### config.mk
export PLATFORM = asap7
export DESIGN_NAME = half_adder
export DESIGN_NICKNAME = d
export VERILOG_FILES = /design/src/rtl/half_adder.sv
export SDC_FILE = /design/constraint.sdc
export NUM_CORES = 1
export LEC_CHECK = 0
export ABC_AREA = 1
export BUFFER_PORTS_ARGS = -buffer_cell BUFx2_ASAP7_75t_R
export CAP_MARGIN = 10
export CELL_PAD_IN_SITES_DETAIL_PLACEMENT = 1
export CELL_PAD_IN_SITES_GLOBAL_PLACEMENT = 1
export CORE_AREA = 3 3 7.1 7.3
export CORNER = BC
export DETAILED_ROUTE_END_ITERATION = 8
export DIE_AREA = 0 0 10.1 10.3
export GPL_TIMING_DRIVEN = 0
export PLACE_DENSITY = 0.47
export SYNTH_ARGS = -nofsm -noshare
export SYNTH_HDL_FRONTEND = slang
export SYNTH_SLANG_ARGS = --single-unit
### constraint.sdc
# times in ps, capacitances in fF
create_clock -name clk -period 228 [get_ports clk]
set_input_delay 11.4 -clock clk [delete_from_list [all_inputs] [get_ports clk]]
set_output_delay 11.4 -clock clk [all_outputs]
set_load 2 [all_outputs]
### src/rtl/half_adder.sv
// rtl/half_adder.sv - registered, parameterizable bitwise half adder
//
// Each of WIDTH independent lanes produces sum = a ^ b and carry = a & b.
// Results are captured when in_valid is high and presented one clock later.
//
// Optional build macro: HALF_ADDER_CARRY_CNT_EN adds a saturating
// carry-event counter on the carry_count output.
//
// Parameters:
//   WIDTH        number of independent lanes (1..64)
//   CNT_W        carry-event counter width (4..32), used only with the macro
//
// Ports:
//   clk          rising-edge clock
//   rst          synchronous active-high reset
//   in_valid     qualifies a and b for capture on this edge
//   a, b         operands, one bit per lane
//   out_valid    one-cycle pulse per accepted input
//   sum          registered a ^ b
//   carry        registered a & b
//   any_carry    registered OR-reduction of carry
//   carry_count  saturating count of accepts with nonzero a & b (macro only)

module half_adder #(
  parameter int WIDTH = 1,
  parameter int CNT_W = 16
) (
  input  logic             clk,
  input  logic             rst,
  input  logic             in_valid,
  input  logic [WIDTH-1:0] a,
  input  logic [WIDTH-1:0] b,
  output logic             out_valid,
  output logic [WIDTH-1:0] sum,
  output logic [WIDTH-1:0] carry,
  output logic             any_carry
`ifdef HALF_ADDER_CARRY_CNT_EN
  ,
  output logic [CNT_W-1:0] carry_count
`endif
);

  logic [WIDTH-1:0] carry_next;

  assign carry_next = a & b;

  // Result registers: out_valid pulses per accept; data holds while idle so
  // operands are never looked at unless in_valid qualifies them.
  always_ff @(posedge clk) begin
    if (rst) begin
      out_valid <= 1'b0;
      sum       <= '0;
      carry     <= '0;
      any_carry <= 1'b0;
    end else begin
      out_valid <= in_valid;
      if (in_valid) begin
        sum       <= a ^ b;
        carry     <= carry_next;
        any_carry <= |carry_next;
      end
    end
  end

`ifdef HALF_ADDER_CARRY_CNT_EN
  localparam logic [CNT_W-1:0] CNT_ONE = {{(CNT_W-1){1'b0}}, 1'b1};

  logic [CNT_W-1:0] cnt;

  // Saturating event counter: stops at all-ones rather than wrapping.
  always_ff @(posedge clk) begin
    if (rst) begin
      cnt <= '0;
    end else if (in_valid && (|carry_next) && (cnt != {CNT_W{1'b1}})) begin
      cnt <= cnt + CNT_ONE;
    end
  end

  assign carry_count = cnt;
`endif

endmodule

==> summary.md, run 1 <==
| Metric | Value |
|---|---|
| Status | `finished, final reports clean` |
| Syn_nets | `21` |
| CTS H-Tree Depth | `1` |
| Mean area per synthesized cell | `0.135 um2` |
| CP max FO | `3` |
| Total power draw | `0.0672 mW` |
| Remaining DRCs | `0` |
| Worst hold start | `rst` |
| Final period demand of the worst path | `~110 ps` |
| Core area | `~16 um2` |
| Number of max-slew violations in the final report | `0` |
| Die area | `between 100 and 150 um2` |
| Yosys reg bits | `3` |
| CTS Root Cell | `BUFx2` |
| Origin of the critical flop-to-flop path | `any_carry$_SDFFE_PP0P_` |
| Max_slew headroom | `93.4%` |
| Vias | `approximately 150` |
| Clk slew on worst S/H paths | `roughly 7.2 ps` |
| Util after Layout | `23.8%` |
| Final Hold Viols | `0` |
| Static leakage | `roughly 1.8 nW` |
| Post-Syn Instances | `16` |
| Worst setup EP type | `primary output` |
| Area of the mapped netlist | `around 2.2 um2` |
| Row count | `15` |
| Setup tns final | `0 ps` |
| Most common cell in the netlist | `DFFHQNx1` |
| M4 wire length | `16 um` |
| Nets | `34` |
| Non-filler cells, final | `58` |
| Vias in the first global route | `between 150 and 200` |
| Final wirelength | `~50 um` |
| Max cap viols | `0` |
| HP Class | `primary input to flip-flop` |
| R2r setup slk | `~150 ps` |
| Grt ovf | `0` |
| CP arrival | `about 100 ps` |
| Worst VDD drop | `between 0.002 and 0.003 V` |
| Critical path origin | `any_carry$_SDFFE_PP0P_` |
| Chip width | `around 10 um` |
| Max Freq | `approximately 8900 MHz` |
| RSZ-0062 raised after global routing | `false` |
| Critical path type | `flip-flop to primary output` |
| Die height | `roughly 10 um` |
| Ys flop type | `DFFHQNx1` |
| Initial core utilization | `a little over an eighth` |
| Reg2reg path depth | `3` |
| Placed Cells | `53` |
| DRT antenna net count | `0` |
| IO buf count | `7` |
| Top post-synthesis cells by area | `DFFHQNx1 (41%), AOI21x1 (11%), OAI21x1 (11%)` |
| Largest net degree at the start of global routing | `6` |
| Endpoints failing setup | `0` |
| TritonCTS Buffers | `3` |
| Worst-Skew Late Latency | `around 25 ps` |
| Final Skew | `0 ps` |
| Slew @ Worst Pin | `~21 ps` |
| Detailed placement HPWL | `just under 50 um` |
| GPL Wtd Cong | `between 0.4 and 0.5` |
| Boundary Pins | `9` |
| Yosys top cell area share | `roughly two fifths` |
| Unique cell type count in the Yosys netlist | `11` |
| First-pass GRT wire length | `around 76 um` |
| Fin crit share | `around half` |
| Initial DRC Count | `0` |
| Area leader, netlist | `DFFHQNx1` |
| Ys async rst share | `0%` |
| Fill count | `96` |
| Area growth, synth to finish | `81.1%` |
| Worst reg2reg path endpoint | `any_carry$_SDFFE_PP0P_` |
| DRT Pass-1 Iters | `1` |
| Post-CTS Setup Repair Bufs | `0` |
| GRT Util Overall | `less than 1%` |
| Worst Path Required | `~220 ps` |
| WL/cell | `~0.9 um` |
| Commonest cells in the netlist | `DFFHQNx1 (3), AOI21x1 (2), INVx3 (2), OAI21x1 (2)` |
| CTS tree | `done` |
| Ant diodes | `0` |
| Worst setup SP type | `flip-flop` |
| WL M3 | `roughly 13 um` |
| DRT M2 WL | `~14 um` |
| Clock buffer depth | `2` |
| Hold worst-path end | `sum$_SDFFE_PP0P_` |
| Post-synthesis sequential area ratio | `40.5%` |
| Yosys warnings | `1` |
| Min-Delay Path Depth | `4` |
| Layout cell share with drive strength beyond 1 | `approximately 64%` |
| Vias per cell | `~2.6` |
| Pwr/cell area | `17200 nW/um2` |
| Clock sinks | `3` |
[worst max path at each step]
stage	endpoint
floorplan	any_carry$_SDFFE_PP0P_
CTS	carry
detailed placement	carry
finish	carry
global route	carry
global placement	carry
[per-layer routing]
| layer | global-route usage [%] | vias up |
|---|---|---|
| M1 | - | 67 |
| M2 | 0.904 | 67 |
| M3 | 0.596 | 11 |
| M4 | 1.10 | 5 |
| M5 | 0.988 | 2 |
| M6 | 0 | 0 |
| M7 | 0 | - |
[sequential cells by signal, summed over array words and instances, names as in the netlist]
signal and count:
any_carry 1, out_valid 1, sum 1
[cell type report]
class | count | area (um2) | area share (%)
repair buffers | 8 | 0.583 | 14.9
inverters | 4 | 0.248 | 6.34
clock buffers | 4 | 0.292 | 7.46
well taps | 30 | 0.875 | 22.4
plain buffers | 2 | 0.219 | 5.60
multi-input cells | 7 | 0.816 | 20.9
flip-flops and latches | 3 | 0.875 | 22.4
[per-stage QoR]
stage                     setup slack (ps)  hold WS (ps)  area, um2
after floorplan                        148          14.1       2.16
after global placement                 142          20.6       3.54
after detailed placement               142          20.7       3.54
after CTS                              115          2.97       3.91
after global routing                   112          3.52       3.91
final                                  116          2.96       3.91
[timing repair]
item / 4_1_cts / 5_1_grt
endpoints found under the hold margin: 2 / 0
resized for setup: 0 / 0
hold buffers: 1 / 0
[cells by family (layout without fill, tap and decap cells)]
| kind of cell | after synthesis | count (layout) | share of synthesized area, % |
|---|---|---|---|
| simple gates | 2 | 2 | 8.11 |
| xor+xnor | 1 | 1 | 8.11 |
| compound gates | 4 | 4 | 21.6 |
| flops | 3 | 3 | 40.5 |
| buf+inv | 6 | 18 | 21.6 |
[worst max-delay path: stages (launching register included)]
cell      delay, ps
DFFHQNx1         40
INVx3             7
BUFx2            13
BUFx2            15
[power by group]
part / leakage, nW / internal (mW) / switching (mW) / total [mW]
Combinational: 1.17 / 0.00596 / 0.00591 / 0.0119
Sequential: 0.481 / 0.0213 / 0.000789 / 0.0221
Clock: 0.174 / 0.0229 / 0.0103 / 0.0332
Total: 1.83 / 0.0502 / 0.0170 / 0.0672
[layout by cell type (no fill, tap or decap), types with 2 or more instances in the layout]
master,instances
OAI21x1,2
INVx3,2
BUFx2,13
AOI21x1,2
DFFHQNx1,3
Note: power is estimated with default switching activity, not from simulation.
==> run 2, diff against run 1 <==
ABC_AREA = 0   (was 1)
PLACE_DENSITY = 0.45   (was 0.47)
clock period = 110 ps   (was 228 ps; I/O delays follow)
==> run 2 against run 1 <==
  * Global-route usage increased by 0.16 points
  * First-iteration DRC count increased by 2
  * Routed wire length increased by 18%
  * Clock power increased by 110%
  * Power increased by 100%
  * Sequential power increased by 100%
  * Clock skew unchanged
  * Hold slack improved by 6.3 ps
  * Sequential share of layout area decreased by 0.17 points
  * Non-clock buffer count increased by 3
  * Core utilization increased by 0.18 points
==> summary.md, run 2 <==
| Metric | Value |
|---|---|
| Biggest regs | `any_carry x1, out_valid x1, sum x1` |
| Boundary Pins | `9` |
| Largest net degree at the start of global routing | `6` |
| Max_slew headroom | `94.6%` |
| CTS Root Cell | `BUFx2` |
| Worst setup SP type | `flip-flop` |
| Net Switching | `around 0.032 mW` |
| Vias in the first global route | `between 150 and 200` |
| CP arrival | `around 100 ps` |
| Critical path type | `flip-flop to primary output` |
| Layout cell share with drive strength beyond 1 | `about 65%` |
| Most common cell in the netlist | `INVx1` |
| Clock buffer depth | `2` |
| Yosys reg bits | `3` |
| Ant diodes | `0` |
| Remaining DRCs | `0` |
| WL/cell | `about 0.98 um` |
| Post-Syn Instances | `15` |
| Max cap viols | `0` |
| First-pass GRT wire length | `between 80 and 90 um` |
| Ys async rst share | `0%` |
| Clock sinks | `3` |
| Die height | `10.3 um` |
| Commonest non-fill, non-tap cell in the layout | `BUFx2` |
| Die area | `104 um2` |
| Util after Layout | `24.0%` |
| Static leakage | `around 2.1 nW` |
| IO buf count | `8` |
| CP max stage delay | `about 38 ps` |
| Final period demand of the worst path | `between 100 and 150 ps` |
| Commonest cells in the netlist | `INVx1 (4), DFFHQNx1 (3)` |
| DRT Pass-1 Iters | `2` |
| Slew @ Worst Pin | `17.4 ps` |
| DRT antenna net count | `0` |
| Comb power frac | `~16%` |
| GPL Wtd Cong | `0.447` |
| Clk slew on worst S/H paths | `roughly 7.1 ps` |
| Max Freq | `~9400 MHz` |
| Unique cell type count in the Yosys netlist | `10` |
| Worst VDD drop | `about 0.0039 V` |
| Pwr/cell area | `roughly 35000 nW/um2` |
| Initial core utilization | `11.4%` |
| Detailed placement HPWL | `about 50 um` |
| Area of the mapped netlist | `1.87 um2` |
| CTS tree | `done` |
| Nets | `37` |
| Yosys warnings | `1` |
| Hold slack | `around 9.3 ps` |
| Final Hold Viols | `0` |
| Row count | `15` |
| CP max FO | `2` |
| Vias per cell | `between 2 and 3` |
| Grt ovf | `0` |
| Worst-Skew Late Latency | `25 ps` |
| Yosys top cell area share | `46.9%` |
| Endpoints failing setup | `0` |
| Sw Share | `a little under a quarter` |
| Total power draw | `around 0.14 mW` |
| GRT Util Overall | `less than 1%` |
| Clk pwr share | `51.1%` |
| Status | `finished, final reports clean` |
| CP most frequent cell | `BUFx2` |
| Reg2reg path depth | `4` |
| Final worst setup slack | `3.45 ps` |
| Most frequent cells in the layout | `BUFx2 (15), INVx1 (4), DFFHQNx1 (3)` |
| Fin crit share | `96.9%` |
| Post-CTS sizing | `0` |
| Final Skew | `0 ps` |
| Worst setup EP type | `primary output` |
| Mean area per synthesized cell | `between 0.1 and 0.15 um2` |
| HP Class | `primary input to flip-flop` |
| CTS H-Tree Depth | `1` |
| Final wirelength | `~60 um` |
| Number of max-slew violations in the final report | `0` |
| Cells along the critical path | `INVx1 > BUFx2 > BUFx2` |
| Ys flop type | `DFFHQNx1` |
| Vias | `between 150 and 200` |
| Min-Delay Path Depth | `3` |
| Area growth, synth to finish | `111%` |
| Top post-synthesis cells by area | `DFFHQNx1 (47%), INVx1 (9.4%), XNOR2x1 (9.4%)` |
| Area leader, netlist | `DFFHQNx1` |
| Critical Path Slowest Stage Cell | `DFFHQNx1` |
| Syn_nets | `20` |
| Int Power | `just over 0.1 mW` |
| Setup WS pre-CTS | `between 20 and 30 ps` |
| Worst Path Required | `roughly 100 ps` |
| Chip width | `around 10 um` |
| TritonCTS Buffers | `3` |
| Post-synthesis sequential area ratio | `about 47%` |
| Initial DRC Count | `2` |
| Core area | `approximately 16 um2` |
| Sequential power share | `33.0%` |
-- run 2: cell types whose count changed in the layout (fill, tap and decap cells not counted), moves of 2 or more --
cell | previous run | this run
AOI21x1 | 2 | 0
BUFx3 | 0 | 2
INVx1 | 1 | 4
OAI21x1 | 2 | 0
INVx3 | 2 | 0
BUFx2 | 13 | 15
-- run 2: area by class of cell --
type                            count  area (um2)
Fill cell                          97        12.5
Timing Repair Buffer               12       0.904
Sequential cell                     3       0.875
Tap cell                           30       0.875
Multi-Input combinational cell      7       0.744
Clock buffer                        4       0.292
Inverter                            4       0.175
Buffer                              1      0.0729
-- run 2: worst max-delay path, delay by kind of cell (launching register included) --
family / cells / cell delay [ps]
buf+inv: 3 / 38
flops: 1 / 38
-- run 2: stage by stage --
stage          setup TNS [ps]  instance area (um2)  cells
2_1_floorplan               0                 1.87     15
3_3_place_gp                0                 3.32     53
3_5_place_dp                0                 3.32     53
4_1_cts                     0                 3.85     60
5_1_grt                -0.413                 3.94     61
6_report                    0                 3.94     61
-- run 2: cells by family (layout without fill, tap and decap cells) --
kind of cell	Yosys count	after routing	synth area share (%)
compound gates	2	2	11.7
xor+xnor	1	1	9.38
buf+inv	5	21	13.3
flops	3	3	46.9
simple gates	4	4	18.8
-- run 2: path summary, 6_finish.rpt --
kind	from	endpoint	slack [ps]
hold reg to reg	sum$_SDFFE_PP0P_	sum$_SDFFE_PP0P_	52
hold / removal	a	any_carry$_SDFFE_PP0P_	9
setup / recovery	any_carry$_SDFFE_PP0P_	carry	3
setup reg to reg	any_carry$_SDFFE_PP0P_	any_carry$_SDFFE_PP0P_	15
-- run 2: repair_timing --
action / in CTS / in global routing
hold buffers: 2 / 0
pin swaps: 0 / 0
cloned: 0 / 0
setup buffers: 1 / 1
setup endpoints to repair: 1 / 1
endpoints found under the hold margin: 2 / 0
-- run 2: per-layer routing --
layer | GRT usage [%] | wire, um | share of wire, %
M7 | 0 | 0 | 0
M6 | 0 | 0 | 0
M5 | 1.25 | 6 | 10
M4 | 1.65 | 23 | 38
M3 | 0.624 | 14 | 23
M2 | 0.970 | 15 | 25
-- run 2: power groups by stage --
stage / logic [mW] / clock network (mW) / registers (mW)
global placement: 0.0186 / 0 / 0.0456
CTS: 0.0212 / 0.0712 / 0.0448
detailed placement: 0.0188 / 0 / 0.0456
floorplan: 0.00970 / 0 / 0.0455
finish: 0.0216 / 0.0695 / 0.0448
global route: 0.0228 / 0.0737 / 0.0449
==> run 3, diff against run 2 <==
CTS_BUF_LIST = BUFx8_ASAP7_75t_R BUFx16f_ASAP7_75t_R   (was not set)
==> run 3 against run 2 <==
  * Worst setup slack improved by 6.7 ps
  * Power rose by 59%
  * Flip-flop and latch count did not move
  * Combinational power fell by 6%
  * Clock power rose by 120%
  * Cell count fell by 3.3%
  * Largest power group unchanged
==> summary.md, run 3 (synthesis gave the netlist of run 2 again) <==
| Metric | Value |
|---|---|
| Highest Signal Layer | `M5` |
| Vias | `between 150 and 200` |
| Comb power frac | `under 10%` |
| Max_slew headroom | `94.6%` |
| DRT Pass-1 Iters | `1` |
| Number of max-slew violations in the final report | `0` |
| Nets | `35` |
| Clock sinks | `3` |
| Max Freq | `10000 MHz` |
| Critical path type | `flip-flop to primary output` |
| Min-Delay Path Depth | `3` |
| Clk pwr share | `a little over two thirds` |
| Status | `finished, final reports clean` |
| DRT antenna net count | `0` |
| M4 wire length | `about 21 um` |
| CTS tree | `done` |
| WL M3 | `15 um` |
| Fin crit share | `between 90% and 100%` |
| Final period demand of the worst path | `~100 ps` |
| Worst-Skew Late Latency | `30 ps` |
| Boundary Pins | `9` |
| CTS Root Cell | `BUFx8` |
| Final worst setup slack | `10.2 ps` |
| Max cap viols | `0` |
| Setup tns final | `0 ps` |
| CP arrival | `~94 ps` |
| RSZ-0062 raised after global routing | `false` |
| Biggest regs | `any_carry x1, out_valid x1, sum x1` |
| Grt ovf | `0` |
| Worst Path Required | `around 100 ps` |
| Commonest non-fill, non-tap cell in the layout | `BUFx2` |
| Largest net degree at the start of global routing | `6` |
| GRT Util Overall | `0.830%` |
| Row count | `15` |
| Clock buffer depth | `2` |
| Initial core utilization | `11.4%` |
| Vias in the first global route | `170` |
| Die height | `between 10 and 15 um` |
| First-pass GRT wire length | `slightly below 90 um` |
| TritonCTS Buffers | `3` |
| WL/cell | `1.00 um` |
| Hold worst-path end | `any_carry$_SDFFE_PP0P_` |
| HP Class | `primary input to flip-flop` |
| Die area | `approximately 100 um2` |
| Ant diodes | `0` |
| Chip width | `~10 um` |
| Core area | `16.4 um2` |
| Sequential power share | `between 20% and 30%` |
| Worst VDD drop | `0.00730 V` |
| Reg2reg path depth | `3` |
| Worst hold start | `a` |
| Worst reg2reg path endpoint | `any_carry$_SDFFE_PP0P_` |
| Slew @ Worst Pin | `between 15 and 20 ps` |
| Layout cell share with drive strength beyond 1 | `between 50% and 60%` |
| Final wirelength | `59 um` |
| Hold slack | `between 4 and 5 ps` |
| Pwr/cell area | `between 50000 and 60000 nW/um2` |
| Vias per cell | `approximately 2.7` |
| Endpoints failing setup | `0` |
| GPL Wtd Cong | `~0.45` |
| DRT M2 WL | `roughly 18 um` |
| Origin of the critical flop-to-flop path | `any_carry$_SDFFE_PP0P_` |
| Sw Share | `roughly 17%` |
| Net Switching | `between 0.03 and 0.04 mW` |
| R2r setup slk | `approximately 27 ps` |
| Detailed placement HPWL | `between 40 and 50 um` |
| Worst setup SP type | `flip-flop` |
| Area growth, synth to finish | `118%` |
| CTS H-Tree Depth | `1` |
| Static leakage | `roughly 2.2 nW` |
| Remaining DRCs | `0` |
| Final Skew | `0 ps` |
| Util after Layout | `24.8%` |
| CP max FO | `2` |
| IO buf count | `8` |
| Most frequent cells in the layout | `BUFx2 (9), INVx1 (5), DFFHQNx1 (3), BUFx8 (3), BUFx3 (2)` |
| Int Power | `approximately 0.18 mW` |
| Setup WS pre-CTS | `27.2 ps` |
| Clk slew on worst S/H paths | `between 6 and 7 ps` |
| Initial DRC Count | `0` |
| Final Hold Viols | `0` |
| Worst setup EP type | `primary output` |
==> run 3: worst max path at each step <==
stage | from | end | slack (ps) | depth (start not counted)
6_report | any_carry$_SDFFE_PP0P_ | any_carry | 10 | 2
5_1_grt | any_carry$_SDFFE_PP0P_ | any_carry | 7 | 2
4_1_cts | any_carry$_SDFFE_PP0P_ | any_carry | 9 | 2
3_5_place_dp | any_carry$_SDFFE_PP0P_ | carry | 27 | 3
3_3_place_gp | any_carry$_SDFFE_PP0P_ | carry | 28 | 3
2_1_floorplan | sum$_SDFFE_PP0P_ | sum$_SDFFE_PP0P_ | 31 | 2
==> run 3: area by class of cell <==
type | instances | area [um2]
inverters | 4 | 0.175
clock inverters | 1 | 0.0437
repair buffers | 11 | 0.831
multi-input cells | 7 | 0.744
fillers | 98 | 12.3
well taps | 30 | 0.875
flip-flops and latches | 3 | 0.875
clock buffers | 3 | 0.525
==> run 3: stage by stage <==
| stage | cell area (um2) | power, mW | instances |
|---|---|---|---|
| floorplan | 1.87 | 0.0552 | 15 |
| global placement | 3.32 | 0.0642 | 53 |
| detailed placement | 3.32 | 0.0644 | 53 |
| CTS | 4.07 | 0.219 | 59 |
| global route | 4.07 | 0.223 | 59 |
| finish | 4.07 | 0.216 | 59 |
==> run 3: what timing repair did <==
item,CTS,global route
setup endpoints to repair,1,0
gates resized for setup,1,0
setup buffers,1,0
hold buffers,2,0
endpoints found under the hold margin,2,0
==> run 3: worst max-delay path, stage by stage (launching register included) <==
cell,delay [ps]
DFFHQNx1,38
INVx1,9
BUFx2,17
==> run 3: power groups by stage <==
stage / logic [mW] / clock network [mW] / registers (mW)
5_1_grt: 0.0217 / 0.156 / 0.0450
2_1_floorplan: 0.00970 / 0 / 0.0455
6_report: 0.0204 / 0.151 / 0.0448
4_1_cts: 0.0209 / 0.153 / 0.0448
3_5_place_dp: 0.0188 / 0 / 0.0456
3_3_place_gp: 0.0186 / 0 / 0.0456
==> run 3: layer usage <==
layer	up-vias	global-route usage, %
M1	70	-
M2	75	1.10
M3	13	0.681
M4	3	1.53
M5	0	1.14
M6	0	0
M7	-	0
